--- src/rtl/program_loader.sv ---
// Boot loader: parses MAGIC/LEN/words/CSUM byte frames into instruction memory, then releases the core.
// One byte per cycle; word write lands 1 cycle after its last byte; rx_ready drops only in RUN/ERROR.
module program_loader #(
  parameter int          INST_W   = 16,
  parameter int          I_ADDR_W = 12,
  parameter logic [7:0]  MAGIC    = 8'hA5
) (
  input  logic                clk,
  input  logic                reset_n,
  input  logic [7:0]          rx_data,
  input  logic                rx_valid,
  output logic                rx_ready,
  input  logic                reload,
  output logic [I_ADDR_W-1:0] imem_waddr,
  output logic [INST_W-1:0]   imem_wdata,
  output logic                imem_we,
  output logic                core_reset_n,
  output logic                load_done,
  output logic                load_error
);

  localparam int INST_W_BYTES = INST_W / 8;
  localparam int BI_W         = (INST_W_BYTES > 1) ? $clog2(INST_W_BYTES) : 1;
  localparam logic [BI_W-1:0] LAST_IDX = BI_W'(INST_W_BYTES - 1);

  typedef enum logic [2:0] {
    S_SYNC, S_LEN_LO, S_LEN_HI, S_DATA, S_CSUM, S_RUN, S_ERROR
  } state_t;

  state_t              state_q, state_d;
  logic [11:0]         len_q, len_d;
  logic [I_ADDR_W-1:0] word_cnt_q, word_cnt_d, word_cnt_inc;
  logic [BI_W-1:0]     byte_idx_q, byte_idx_d;
  logic [INST_W-1:0]   asm_q, asm_d, word_nxt;
  logic [7:0]          csum_q, csum_d;
  logic [I_ADDR_W-1:0] imem_waddr_q, imem_waddr_d;
  logic [INST_W-1:0]   imem_wdata_q, imem_wdata_d;
  logic                imem_we_q, imem_we_d;
  logic                core_reset_n_q, core_reset_n_d;
  logic                load_done_q, load_done_d;
  logic                load_error_q, load_error_d;
  logic                rx_accept;

  assign rx_ready     = (state_q != S_RUN) && (state_q != S_ERROR);
  assign rx_accept    = rx_valid && rx_ready;
  assign imem_waddr   = imem_waddr_q;
  assign imem_wdata   = imem_wdata_q;
  assign imem_we      = imem_we_q;
  assign core_reset_n = core_reset_n_q;
  assign load_done    = load_done_q;
  assign load_error   = load_error_q;

  always_comb begin
    state_d        = state_q;
    len_d          = len_q;
    word_cnt_d     = word_cnt_q;
    byte_idx_d     = byte_idx_q;
    asm_d          = asm_q;
    csum_d         = csum_q;
    imem_waddr_d   = imem_waddr_q;
    imem_wdata_d   = imem_wdata_q;
    imem_we_d      = 1'b0;
    core_reset_n_d = core_reset_n_q;
    load_done_d    = load_done_q;
    load_error_d   = load_error_q;
    word_cnt_inc   = word_cnt_q + I_ADDR_W'(1);
    word_nxt       = asm_q;
    word_nxt[byte_idx_q*8 +: 8] = rx_data;

    case (state_q)
      S_SYNC: begin
        if (rx_accept && rx_data == MAGIC) begin
          state_d    = S_LEN_LO;
          csum_d     = 8'h00;
          word_cnt_d = '0;
          byte_idx_d = '0;
        end
      end
      S_LEN_LO: begin
        if (rx_accept) begin
          len_d   = {4'h0, rx_data};
          state_d = S_LEN_HI;
        end
      end
      S_LEN_HI: begin
        if (rx_accept) begin
          if (rx_data[7:4] != 4'h0) begin
            state_d      = S_ERROR;
            load_error_d = 1'b1;
          end else begin
            len_d   = {rx_data[3:0], len_q[7:0]};
            state_d = ({rx_data[3:0], len_q[7:0]} == 12'd0) ? S_CSUM : S_DATA;
          end
        end
      end
      S_DATA: begin
        if (rx_accept) begin
          csum_d = csum_q + rx_data;
          asm_d  = word_nxt;
          if (byte_idx_q == LAST_IDX) begin
            byte_idx_d   = '0;
            imem_wdata_d = word_nxt;
            imem_waddr_d = word_cnt_q;
            imem_we_d    = 1'b1;
            word_cnt_d   = word_cnt_inc;
            if (word_cnt_inc == I_ADDR_W'(len_q)) state_d = S_CSUM;
          end else begin
            byte_idx_d = byte_idx_q + BI_W'(1);
          end
        end
      end
      S_CSUM: begin
        if (rx_accept) begin
          if (rx_data == csum_q) begin
            state_d        = S_RUN;
            core_reset_n_d = 1'b1;
            load_done_d    = 1'b1;
          end else begin
            state_d      = S_ERROR;
            load_error_d = 1'b1;
          end
        end
      end
      S_RUN: begin
        if (reload) begin
          state_d        = S_SYNC;
          core_reset_n_d = 1'b0;
          load_done_d    = 1'b0;
        end
      end
      S_ERROR: begin
        if (reload) begin
          state_d      = S_SYNC;
          load_error_d = 1'b0;
        end
      end
      default: state_d = S_SYNC;
    endcase
  end

  always_ff @(posedge clk or negedge reset_n) begin
    if (!reset_n) begin
      state_q        <= S_SYNC;
      len_q          <= '0;
      word_cnt_q     <= '0;
      byte_idx_q     <= '0;
      asm_q          <= '0;
      csum_q         <= 8'h00;
      imem_waddr_q   <= '0;
      imem_wdata_q   <= '0;
      imem_we_q      <= 1'b0;
      core_reset_n_q <= 1'b0;
      load_done_q    <= 1'b0;
      load_error_q   <= 1'b0;
    end else begin
      state_q        <= state_d;
      len_q          <= len_d;
      word_cnt_q     <= word_cnt_d;
      byte_idx_q     <= byte_idx_d;
      asm_q          <= asm_d;
      csum_q         <= csum_d;
      imem_waddr_q   <= imem_waddr_d;
      imem_wdata_q   <= imem_wdata_d;
      imem_we_q      <= imem_we_d;
      core_reset_n_q <= core_reset_n_d;
      load_done_q    <= load_done_d;
      load_error_q   <= load_error_d;
    end
  end

endmodule

--- config.mk ---
export PLATFORM = ihp-sg13g2
export DESIGN_NAME = program_loader
export DESIGN_NICKNAME = d
export VERILOG_FILES = /design/src/rtl/program_loader.sv
export SDC_FILE = /design/constraint.sdc
export NUM_CORES = 1
export LEC_CHECK = 0
export BUFFER_PORTS_ARGS = -buffer_cell sg13g2_buf_4
export CORE_ASPECT_RATIO = 1.4
export CORE_UTILIZATION = 53
export DETAILED_ROUTE_END_ITERATION = 6
export HOLD_SLACK_MARGIN = 0.02
export PLACE_DENSITY = 0.78
export SLEW_MARGIN = 20
export SYNTH_ARGS = -nofsm -noshare
export SYNTH_HDL_FRONTEND = slang
export SYNTH_SLANG_ARGS = --single-unit
--- constraint.sdc ---
create_clock -name clk -period 1.26 [get_ports clk]
set_input_delay 0.063 -clock clk [delete_from_list [all_inputs] [get_ports clk]]
set_output_delay 0.063 -clock clk [all_outputs]
set_load 0.05 [all_outputs]
======== Word level (Yosys, flattened, before mapping) ========
Index checks and enable logic that the tools add are counted.
word-level totals
  input port bits ......................... 12
  output and inout bits ................... 33
  logic and storage cells ................. 104
  register bits ........................... 83
cells by class
  mux-type cells .......................... 40
  equal/unequal tests ..................... 25
  $add $sub $neg .......................... 4
  reduce and logical (&&, ||, !) cells .... 20
  bitwise logic cells ..................... 1
  shift operators ......................... 2
operators with widths
  cell                     count
  $mux 12                  6
  $pmux 12 s2              2
  $neg 4->34               1
  $shift 8x34->16 const A  1
  $shiftx 8x34->16         1
  $mux 3                   10
  $ne 2x2->1 const B       13
  $pmux 3 s6               1
  $bwmux 16                1
  $mux 8                   2
  $pmux 8 s2               1
  $mux 1                   13
  $add 12x1->12 const B    1
  $eq 12x12->1             1
  $logic_not 12->1         1
  $reduce_and 4->1         3
  $eq 3x3->1 const B       3
  $reduce_and 3->1         3
  $add 8x8->8              1
  $eq 8x8->1               1
  $eq 8x8->1 const B       1
  $reduce_and 8->1         1
  $eq 3x2->1 const B       2
  $ne 3x3->1 const B       2
  other kinds (15)         20

======== Longest topological paths before layout ========
Gate-level depths: netlist of the first run.
  depth after elaboration ................. 6
  mapped depth ............................ 10

======== Worst setup path before layout of the first run ========
No wires, ideal clock.
  path type ............................... reg2reg
  start ................................... register word_cnt_q[3]
  end ..................................... register state_q[0]
  stages on the path, launching flop included .. 10
  library setup time ...................... 0.123 ns
  data arrival time ....................... 1.217 ns
  clock period less this slack ............ 1.340 ns
  path buffers ............................ 2
  path slack .............................. -0.080 ns
  data required time ...................... 1.137 ns
  path through ............................ dfrbpq_1 buf_2 and4_1 buf_1 nand4_1 xnor2_1 nand3_1 a221oi_1 and4_1 o21ai_1
between the ends
  word-level cells in the longest chain between the ends .. 4
RTL lines
  element                            RTL line  source
  start: declaration                 32        logic [I_ADDR_W-1:0] word_cnt_q, word_cnt_d, word_cnt_inc;
  start signal: assignment           158       word_cnt_q <= word_cnt_d;
  $add 12x1->12                      66        word_cnt_inc = word_cnt_q + I_ADDR_W'(1);
  $eq 12x12->1                       106       if (word_cnt_inc == I_ADDR_W'(len_q)) state_d = S_CSUM;
  $ne 2x2->1 (no source line)        --
  $reduce_and 8->1 (no source line)  --
  end signal: assignment             156       state_q <= state_d;
  end: declaration                   30        state_t state_q, state_d;
Every way passes these cells.
A chain may end at the register's enable or synchronous reset.

======== Final worst setup path of the first run ========
  start ................................... register word_cnt_q[1]
  end ..................................... register state_q[0]
The elaborated chain is that of the path after synthesis.

==> results of run 1 <==
==> state kept, by name, indices dropped and copies added, names as in the netlist <==
signal	count
asm_q	8
byte_idx_q	1
csum_q	8
imem_waddr	12
imem_wdata	16
imem_we	1
len_q	12
load_done	1
load_error	1
state_q	3
word_cnt_q	12
==> layer usage <==
layer	up-vias	track usage	share of wire
Metal3	184	0.107	0.34
Metal5	-	0	0
Metal1	1886	-	-
Metal2	1687	0.261	0.60
Metal4	0	0	0.067
==> cells by family after synthesis <==
kind of cell | after synthesis
flops | 75
simple gates | 132
xor+xnor | 31
compound gates | 99
buf+inv | 62
mux | 40
==> synth_stat cells (2+ instances only) <==
| cell type | n | area [um^2] |
|---|---|---|
| dfrbpq_1 | 75 | 3670 |
| o21ai_1 | 43 | 390 |
| mux2_1 | 37 | 671 |
| nand2_1 | 33 | 240 |
| nor2_1 | 30 | 218 |
| buf_1 | 25 | 181 |
| xnor2_1 | 24 | 348 |
| a21oi_1 | 22 | 200 |
| a21o_1 | 16 | 203 |
| inv_1 | 16 | 87.1 |
| a22oi_1 | 12 | 130 |
| nor3_1 | 12 | 109 |
| nand4_1 | 11 | 120 |
| nand3_1 | 8 | 72.6 |
| buf_2 | 7 | 63.5 |
| nand2b_1 | 7 | 63.5 |
| nor4_1 | 7 | 76.2 |
| xor2_1 | 7 | 102 |
| buf_4 | 6 | 87.1 |
| nor2b_1 | 6 | 54.4 |
| a221oi_1 | 5 | 72.6 |
| buf_8 | 5 | 118 |
| and3_1 | 3 | 38.1 |
| and4_1 | 3 | 43.5 |
| mux2_2 | 3 | 59.9 |
| or2_1 | 3 | 27.2 |
| inv_2 | 2 | 14.5 |
| nand3b_1 | 2 | 25.4 |
| or4_1 | 2 | 29.0 |
==> repair_timing <==
item / CTS / global route
pin swaps: 8 / 16
setup endpoints to repair: 8 / 21
setup buffers: 6 / 7
gates resized for setup: 12 / 15
hold buffers: 5 / 0
endpoints found under the hold margin: 7 / 0
==> layout by cell type (no fill, tap or decap), drive strengths merged <==
master / instances
a21o: 16
a21oi: 23
a221oi: 5
a22oi: 12
and2: 1
and3: 3
and4: 3
buf: 188
dfrbpq: 75
dlygate4sd3: 5
inv: 23
mux2: 40
nand2: 33
nand2b: 7
nand3: 8
nand3b: 2
nand4: 11
nor2: 31
nor2b: 6
nor3: 13
nor4: 7
o21ai: 43
or2: 4
or4: 3
xnor2: 24
xor2: 7
==> path summary, 6_finish.rpt <==
path / slack (ps) / depth (start not counted) / end
hold reg to reg: 300 / 2 / imem_wdata[15]
hold / removal: 50 / 4 / load_done
setup reg to reg: -50 / 7 / state_q[0]
min in group asynchronous: 340 / 2 / imem_wdata[0]
setup / recovery: -50 / 7 / state_q[0]
max in group asynchronous: 450 / 4 / len_q[10]
==> stage by stage <==
step	cells	power (W)	util	setup TNS [ps]
floorplan	439	0.00678	-	-61.0
global placement	543	0.00766	0.616	-115
detailed placement	544	0.00779	0.617	-295
CTS	586	0.0107	0.688	-103
global route	593	0.0113	0.696	-762
finish	593	0.0109	0.696	-234
==> tightest hold or removal path: cells and delay by family <==
kind / cells / cell delay (ps)
compound gates: 2 / 110
buf+inv: 2 / 90
==> layout make-up <==
cell class	count	area (um^2)	share of cell area
timing repair buffer	166	1740	0.177
clock buffer	27	822	0.0837
inverter	18	102	0.0103
multi-input combinational	302	3440	0.350
clock inverter	5	27.2	0.00277
sequential	75	3690	0.376
==> where the power goes <==
group	total (W)	internal [W]	switching, W
logic	0.00327	0.00147	0.00179
registers	0.00476	0.00435	0.000415
clock network	0.00283	0.00200	0.000836
==> key figures, run 1 <==
Floorplanning
  • DIE HEIGHT: 177 um
  • Die ar.: 0.0242 mm^2
  • Tapcell Cnt: 0
  • Initial Utilization: 0.542
  • Io pins: 45
  • Row count: 37
  • Width of the die: 136 um
  • Core ar.: 0.0141 mm^2

Route
  • Wire length on Metal3: 5180 um
  • Vias per Instance: 6.34
  • Routed wl Metal4: 1030 um
  • Starting DRT DRC Count: 267
  • 1st-pass router iterations: 5
  • Routed len/inst: 25.9 um
  • Via count: 3757
  • Drt total wl: 15300 um
  • ANT nets after route: 0
  • Metal2 wire length: 9130 um
  • Number of remaining DRC errors: 0

Finish
  • ANT cells: 0
  • Design Area, Final: 0.00982 mm^2
  • Nets: 592
  • Share of cells above drive strength 1: 0.201
  • Fillers: 605
  • Area growth from synthesis to layout: 28.5%

Place
  • Area after DPL: 0.00869 mm^2
  • IO buf count: 44
  • RD Place Congestion: 0.487
  • Place WS: -62.8 ps
  • DP HPWL: 11300 um

Synth
  • Post-synthesis sequential area ratio: 0.481
  • Xor-xnor portion of the synthesized cell area: 0.0589
  • Ys flop type: dfrbpq_1
  • Post-synthesis mux area share: 0.0957
  • Synthesized net count: 451
  • Compound-Gate Fraction of Synth Area: 0.132
  • Post-synth cell types: 36
  • Post-synthesis simple-gate area fraction: 0.154
  • Post-synthesis register bit count: 75
  • Main combinational cell family by area after synthesis: simple AND/OR/NAND/NOR gates
  • Syn. warnings: 1
  • Gate count of the mapped netlist: 439
  • Mapped Area: 0.00764 mm^2
  • Synthesized area per cell: 17.4 um^2

STA
  • # setup viols final: 6
  • Shortest period the worst path allows: 1310 ps
  • Fin. Hold Viols: 0
  • Slew HR: 0.902
  • Worst-Margin Slew: 245 ps
  • Max-fanout violation count: 1
  • Final period util: 1.04
  • RSZ-0062 raised after global routing: yes
  • Hold_ws: 47.4 ps
  • Final worst setup slack: -50.8 ps
  • Max-slew violation count: 0
  • Clk_skew: 11.4 ps
  • Fmax: 0.763 GHz

Pwr
  • Leak pwr: 357 nW
  • Pwr/cell area: 1110 mW/mm^2
  • VDD IR max: 0.0347 V

Status
  • Status: complete, but fails checks
  • Failing checks: max-fanout violations, negative setup slack

Clock tree
  • Total CTS buffers: 17
  • CTS Sinks: 75
  • CTS Root Cell: buf_8
  • Worst-Skew Late Latency: 290 ps
  • CTS HTree Levels: 4
  • CTS max path bufs: 2
  • Worst-path clk slew: 30 ps
  • CTS tree: done

Worst setup path
  • Critical Path Max Stage Delay: 210 ps
  • Worst setup EP type: flip-flop
  • Critical path data arrival time: 1470 ps
  • Required @ worst endpoint: 1420 ps
  • Crit path kind: reg -> reg
  • Crit path launch: word_cnt_q[1]
  • Crit-path cells: nand4_1 > buf_2 > nor2_2 > mux2_1 > o21ai_1 > and4_1 > o21ai_1
  • Crit path top cell by count: o21ai_1
  • CP max FO: 4
  • Buf/Inv on CP: 1
  • Slowest CP cell: and4_1
  • Cell family with most CP delay: simple AND/OR/NAND/NOR gates
  • Critical Path Start Type: flip-flop
  • Reg-to-Reg Start: word_cnt_q[1]

Global routing
  • Pin count of the biggest net entering global routing: 17
  • Vias in the first global route: 3559
  • Initial antenna violation count: 0
  • First-pass GRT wire length: 23900 um
  • Total global-route track usage: 0.0881
  • Grt ovf: 0

Min path
  • HP Start: reload
  • Hold Crit Class: in -> reg

Job
  • Max Cap Viol: 0
No activity file was read; power rests on OpenSTA's default activity.
==> run 2: changes to the inputs <==
--- a/config.mk
+++ b/config.mk
@@ -11,6 +11,7 @@
 export DETAILED_ROUTE_END_ITERATION = 6
 export HOLD_SLACK_MARGIN = 0.02
 export PLACE_DENSITY = 0.78
+export SETUP_SLACK_MARGIN = 0.3
 export SLEW_MARGIN = 20
 export SYNTH_ARGS = -nofsm -noshare
 export SYNTH_HDL_FRONTEND = slang
==> constraint.sdc (replaced) <==
create_clock -name clk -period 1.26 [get_ports clk]
set_input_delay 0 -clock clk [delete_from_list [all_inputs] [get_ports clk]]
set_output_delay 0 -clock clk [all_outputs]
set_load 0.05 [all_outputs]
==> run 2 against run 1 <==
  * The run still ends with max-fanout violations, negative setup slack unresolved
  * Flip-flop and latch count stayed put
  * Count of clock-buffer cells in the layout stayed put
  * Largest cell class unchanged
  * Critical endpoint is now state_q[2]
  * First-iteration DRC count is 45% higher
  * Register-to-register slack worse by 150 ps
  * Sequential power is 1% higher
==> key figures, run 2 (synthesis gave the netlist of run 1 again) <==
Status
  • Status: complete, but fails checks
  • Failing checks: max-fanout violations, negative setup slack

STA
  • Final period util: 1.16 (+0.116)
  • RSZ-0062 raised after global routing: yes
  • Final worst setup slack: -197 ps (-146 ps)
  • # setup viols final: 8 (+2)
  • Worst-Margin Slew: 241 ps (-3.23 ps)
  • Clk_skew: 4.64 ps (-6.79 ps)
  • Slew HR: 0.904 (+0.00129)
  • Shortest period the worst path allows: 1460 ps (+146 ps)
  • Fmax: 0.686 GHz (-10%)
  • Max-slew violation count: 0 (unchanged)
  • Max-fanout violation count: 1 (unchanged)
  • Fin. Hold Viols: 0 (unchanged)

Global routing
  • Vias in the first global route: 3800 (+6.8%)
  • Grt ovf: 0 (unchanged)
  • Total global-route track usage: 0.0984 (+0.0102)
  • First-pass GRT wire length: 26400 um (+11%)
  • Initial antenna violation count: 0 (unchanged)
  • Pin count of the biggest net entering global routing: 17 (unchanged)

Min path
  • Hold Crit Class: in -> reg

Route
  • Via count: 4100 (+9.1%)
  • Routed len/inst: 29.1 um (+12%)
  • ANT nets after route: 0 (unchanged)
  • Vias per Instance: 6.58 (+3.9%)
  • Drt total wl: 18100 um (+18%)
  • 1st-pass router iterations: 4 (-1)
  • Starting DRT DRC Count: 388 (+45%)
  • Metal2 wire length: 10000 um (+9.9%)
  • Routed wl Metal4: 1750 um (+69%)
  • Wire length on Metal3: 6320 um (+22%)
  • Number of remaining DRC errors: 0 (unchanged)

Finish
  • Fillers: 478 (-21%)
  • Commonest cells after routing, fill and taps aside: 99 x buf_1, 63 x dfrbpq_1, 47 x buf_4, 43 x o21ai_1, 37 x mux2_1
  • Design Area, Final: 0.0109 mm^2 (+11%)
  • ANT cells: 0 (unchanged)
  • Share of cells above drive strength 1: 0.284 (+0.0834)
  • Area growth from synthesis to layout: 42.1%
  • Nets: 622 (+5.1%)
  • Commonest non-fill, non-tap cell in the layout: buf_1
  • Max FFs per register: 16 (unchanged)

Worst setup path
  • Critical Path Start Type: flip-flop
  • Required @ worst endpoint: 1390 ps (-30 ps)
  • CP max FO: 4 (unchanged)
  • Crit path kind: reg -> reg
  • Critical path data arrival time: 1590 ps (+120 ps)
  • Worst setup EP type: flip-flop

Place
  • IO buf count: 44 (unchanged)
  • Area after DPL: 0.00870 mm^2 (+0.10%)
  • DP HPWL: 11300 um (-0.50%)
  • Place WS: -198 ps (-135 ps)
  • RD Place Congestion: 0.477 (-2.1%)

Floorplanning
  • Core ar.: 0.0141 mm^2 (unchanged)
  • Die ar.: 0.0242 mm^2 (unchanged)
  • Width of the die: 136 um (unchanged)
  • Io pins: 45 (unchanged)
  • Row count: 37 (unchanged)
  • Initial Utilization: 0.542 (unchanged)
  • Tapcell Cnt: 0 (unchanged)
  • DIE HEIGHT: 177 um (unchanged)

Pwr
  • Pwr/cell area: 1060 mW/mm^2 (-4.5%)
  • Leak pwr: 329 nW (-7.8%)
  • NetSw: 0.00329 W (+8.2%)
  • VDD IR max: 0.00873 V (-75%)
  • Clk network pwr share: 0.247 (-0.014)
  • Logic pwr share: 0.332 (+0.031)
  • Switching share of power: 0.287 (+0.00659)
  • Sequential Power Share: 0.421 (-0.017)
  • Int Power: 0.00819 W (+4.7%)

Clock tree
  • CTS tree: done
  • CTS HTree Levels: 4 (unchanged)
  • Worst-Skew Late Latency: 290 ps (about the same)
  • CTS max path bufs: 2 (unchanged)
  • CTS Sinks: 75 (unchanged)
  • CTS Root Cell: buf_8
  • Total CTS buffers: 17 (unchanged)
  • Worst-path clk slew: 30 ps (about the same)

Job
  • Max Cap Viol: 0 (unchanged)
==> run 2: cell types whose count changed in the layout (fill, tap and decap cells not counted), moves of 4 or more <==
cell	change
buf_16	+12
buf_2	+4
nand2_1	-7
nor2_1	-8
nand2_2	+7
buf_8	+14
dfrbpq_2	+5
dfrbpq_1	-5
nor2_2	+8
==> run 2: metal layers <==
layer,global-route usage,part of all wire,vias to the layer above
Metal2,0.282,0.55,1904
Metal4,0.00677,0.096,2
Metal5,0,0.00088,-
Metal1,-,-,1940
Metal3,0.122,0.35,254
==> run 2: path summary, 6_finish.rpt <==
| check | depth (start not counted) | slack (ps) | from | end |
|---|---|---|---|---|
| max | 8 | -200 | word_cnt_q[2] | state_q[2] |
| min in group asynchronous | 2 | 300 | reset_n | len_q[3] |
| max reg2reg | 8 | -200 | word_cnt_q[2] | state_q[2] |
| min reg2reg | 2 | 290 | imem_waddr[8] | imem_waddr[8] |
| min | 5 | 40 | rx_valid | load_error |
| max in group asynchronous | 4 | 450 | reset_n | imem_wdata[14] |
==> run 2: critical path, cell delays in order, from the launching register on <==
cell	delay, ps
dfrbpq_2	200
buf_1	80
buf_1	110
nand3_1	160
xnor2_1	140
and4_1	170
and3_1	120
nand4_1	110
a221oi_1	200
==> run 2: power groups by stage <==
stage / clock, W / combinational (W) / sequential [W]
2_1_floorplan: 0 / 0.00178 / 0.00508
3_3_place_gp: 0 / 0.00292 / 0.00475
3_5_place_dp: 0 / 0.00301 / 0.00478
4_1_cts: 0.00285 / 0.00343 / 0.00479
5_1_grt: 0.00294 / 0.00405 / 0.00489
6_report: 0.00284 / 0.00381 / 0.00483
==> run 2: timing repair <==
action | 4_1_cts | 5_1_grt
endpoints found under the setup margin | 75 | 76
resized for setup | 90 | 35
hold buffers | 7 | 0
pin swaps | 37 | 24
setup buffers | 23 | 18
hold endpoints to repair | 13 | 0
==> run 2: area by class of cell <==
type / count / area (um^2) / share of cell area
flip-flops and latches: 75 / 3700 / 0.340
multi-input cells: 302 / 3540 / 0.326
repair buffers: 196 / 2650 / 0.244
clock buffers: 27 / 822 / 0.0757
inverters: 18 / 129 / 0.0119
clock inverters: 5 / 27.2 / 0.00251
==> run 2: per-stage QoR <==
step / TNS (ps) / power [W] / utilization / hold slack [ps] / instances
5_1_grt: -1610 / 0.0119 / 0.770 / 40.6 / 623
2_1_floorplan: -56.8 / 0.00686 / - / 97.0 / 439
6_report: -874 / 0.0115 / 0.770 / 39.1 / 623
4_1_cts: -360 / 0.0111 / 0.742 / 22.8 / 605
3_3_place_gp: -1530 / 0.00766 / 0.617 / 217 / 543
3_5_place_dp: -1590 / 0.00779 / 0.617 / 217 / 543
==> run 3: changes to the inputs <==
--- a/config.mk
+++ b/config.mk
@@ -10,9 +10,9 @@
 export CORE_UTILIZATION = 53
 export DETAILED_ROUTE_END_ITERATION = 6
 export HOLD_SLACK_MARGIN = 0.02
-export PLACE_DENSITY = 0.78
+export PLACE_DENSITY_LB_ADDON = 0.05
 export SETUP_SLACK_MARGIN = 0.3
-export SLEW_MARGIN = 20
+export SLEW_MARGIN = 0
 export SYNTH_ARGS = -nofsm -noshare
 export SYNTH_HDL_FRONTEND = slang
 export SYNTH_SLANG_ARGS = --single-unit
==> run 3 against run 2 <==
  * The flow still finishes with violations (max-fanout violations, negative setup slack)
  * Sequential share of layout area increased by 0.80 points
  * Largest cell class unchanged
  * Largest power group unchanged
  * Clock skew about the same
  * Flip-flop and latch count did not move
  * Worst setup slack better by 72 ps
  * Fmax rose by 5.2%
==> key figures, run 3 (synthesis gave the netlist of run 1 again) <==
Min path
  • HP Start: rx_data[6]
  • Hold Crit Class: in -> reg
  • Hold path depth: 4 (-1)

Job
  • Max Cap Viol: 0 (unchanged)

Worst setup path
  • Buf/Inv on CP: 2 (unchanged)
  • Critical Path Max Stage Delay: 210 ps (about the same)
  • Reg2reg path depth: 8 (unchanged)
  • Crit path top cell by count: o21ai_1
  • Crit-path cells: nand4_1 > buf_1 > buf_2 > nor2_2 > mux2_1 > o21ai_1 > and4_1 > o21ai_1
  • Crit. path cell count: 8 (unchanged)
  • Cell family with most CP delay: simple AND/OR/NAND/NOR gates
  • Worst setup EP type: flip-flop
  • Crit path launch: word_cnt_q[2]
  • Critical path data arrival time: 1560 ps (-30 ps)
  • Critical Path Start Type: flip-flop
  • CP max FO: 4 (unchanged)
  • Crit path kind: reg -> reg
  • Slowest CP cell: and4_1
  • Reg-to-Reg Start: word_cnt_q[2]
  • Required @ worst endpoint: 1430 ps (+40 ps)

STA
  • Slew HR: 0.901 (-0.00284)
  • Final period util: 1.10 (-0.0572)
  • RSZ-0062 raised after global routing: yes
  • Shortest period the worst path allows: 1380 ps (-72.1 ps)
  • # setup viols final: 7 (-1)
  • Clk_skew: 4.27 ps (-0.368 ps)
  • Fin. Hold Viols: 0 (unchanged)
  • Max-slew violation count: 0 (unchanged)
  • Worst-Margin Slew: 249 ps (+7.11 ps)
  • Max-fanout violation count: 1 (unchanged)
  • Setup_tns: -535 ps (+338 ps)
  • Final worst setup slack: -125 ps (+72.1 ps)
  • Fmax: 0.722 GHz (+5.2%)

Pwr
  • Int Power: 0.00810 W (-1.0%)
  • VDD IR max: 0.0145 V (+66%)
  • Logic pwr share: 0.321 (-0.011)
  • Switching share of power: 0.274 (-0.0130)
  • Total power: 0.0112 W (-2.8%)
  • Sequential Power Share: 0.427 (+0.006)
  • Pwr/cell area: 1050 mW/mm^2 (-0.38%)
  • NetSw: 0.00305 W (-7.2%)
  • Clk network pwr share: 0.252 (+0.005)
  • Leak pwr: 314 nW (-4.5%)

Finish
  • Fillers: 620 (+30%)
  • Area growth from synthesis to layout: 38.7%
  • Nets: 611 (-1.8%)
  • Post-layout utilization of the core: 0.752 (-0.0185)
  • Design Area, Final: 0.0106 mm^2 (-2.4%)
  • ANT cells: 0 (unchanged)
  • Max FFs per register: 16 (unchanged)
  • Share of cells above drive strength 1: 0.276 (-0.00797)
  • Sequential cell area: 0.00369 mm^2 (about the same)
  • Multi-input gate area: 0.00353 mm^2 (-0.26%)
  • Commonest cells after routing, fill and taps aside: 91 x buf_1, 65 x dfrbpq_1, 48 x buf_4, 43 x o21ai_1, 37 x mux2_1
  • Commonest non-fill, non-tap cell in the layout: buf_1

Floorplanning
  • Core ar.: 0.0141 mm^2 (unchanged)
  • Io pins: 45 (unchanged)
  • Initial Utilization: 0.542 (unchanged)
  • Row count: 37 (unchanged)
  • Width of the die: 136 um (unchanged)
  • Tapcell Cnt: 0 (unchanged)
  • Die ar.: 0.0242 mm^2 (unchanged)
  • DIE HEIGHT: 177 um (unchanged)

Place
  • Area after DPL: 0.00878 mm^2 (+0.94%)
  • IO buf count: 44 (unchanged)
  • Place WS: -131 ps (+66.9 ps)
  • RD Place Congestion: 0.496 (+3.9%)
  • DP HPWL: 11700 um (+4.2%)

Clock tree
  • CTS max path bufs: 2 (unchanged)
  • CTS Sinks: 75 (unchanged)
  • Total CTS buffers: 17 (unchanged)
  • CTS HTree Levels: 4 (unchanged)
  • CTS tree: done
  • Worst-Skew Late Latency: 290 ps (about the same)
  • CTS Root Cell: buf_8
  • Worst-path clk slew: 30 ps (about the same)

Route
  • Number of remaining DRC errors: 0 (unchanged)
  • ANT nets after route: 0 (unchanged)
  • Drt total wl: 16200 um (-11%)
  • 1st-pass router iterations: 5 (+1)
  • Routed len/inst: 26.4 um (-9.3%)
  • Starting DRT DRC Count: 357 (-8.0%)
  • Metal2 wire length: 9220 um (-8.1%)
  • Via count: 3826 (-6.7%)
  • Wire length on Metal3: 5920 um (-6.3%)
  • Vias per Instance: 6.25 (-5.0%)
  • Routed wl Metal4: 1010 um (-42%)

Global routing
  • Total global-route track usage: 0.0940 (-0.00437)
  • Pin count of the biggest net entering global routing: 17 (unchanged)
  • Grt ovf: 0 (unchanged)
  • Initial antenna violation count: 0 (unchanged)
  • First-pass GRT wire length: 25200 um (-4.6%)
  • Vias in the first global route: 3745 (-1.4%)

Status
  • Status: complete, but fails checks
  • Failing checks: max-fanout violations, negative setup slack
==> run 3: power by group through the flow <==
stage	Clock, W	Sequential (W)	Combinational (W)
floorplan	0	0.00508	0.00178
global placement	0	0.00474	0.00301
detailed placement	0	0.00476	0.00309
CTS	0.00286	0.00477	0.00341
global route	0.00295	0.00483	0.00385
finish	0.00282	0.00476	0.00358
==> run 3: layout make-up <==
type                    count  area share
clock inverters             5     0.00257
multi-input cells         302       0.333
flip-flops and latches     75       0.348
repair buffers            185       0.227
inverters                  18      0.0113
clock buffers              27      0.0776
==> run 3: path summary, 6_finish.rpt <==
kind	to	slack, ps
worst max-delay path	state_q[0]	-120
worst min-delay path	csum_q[6]	30
worst max register to register	state_q[0]	-120
worst min register to register	imem_waddr[2]	280
max in group asynchronous	imem_waddr[7]	440
min in group asynchronous	asm_q[6]	300
==> run 3: metrics by stage <==
stage,cells,hold slack (ps)
final,612,32.6
after CTS,603,20.4
after detailed placement,550,220
after floorplan,439,97.0
after global routing,612,40.9
after global placement,548,220
==> run 3: tightest hold or removal path, cell delays in order <==
cell	delay, ps
buf_4	80
xnor2_1	100
nor3_1	40
a21o_1	70
==> run 3: metal layers <==
metal | part of all wire | global-route usage
Metal2 | 0.57 | 0.262
Metal3 | 0.37 | 0.124
Metal4 | 0.062 | 0.00395
Metal5 | 0 | 0
==> run 3: timing repair <==
| action | CTS | global route |
|---|---|---|
| hold endpoints to repair | 13 | 0 |
| gates resized for setup | 87 | 25 |
| endpoints found under the setup margin | 75 | 76 |
| pin swaps | 42 | 24 |
| gates cloned | 0 | 0 |
| setup buffers | 15 | 9 |
| hold buffers | 6 | 0 |
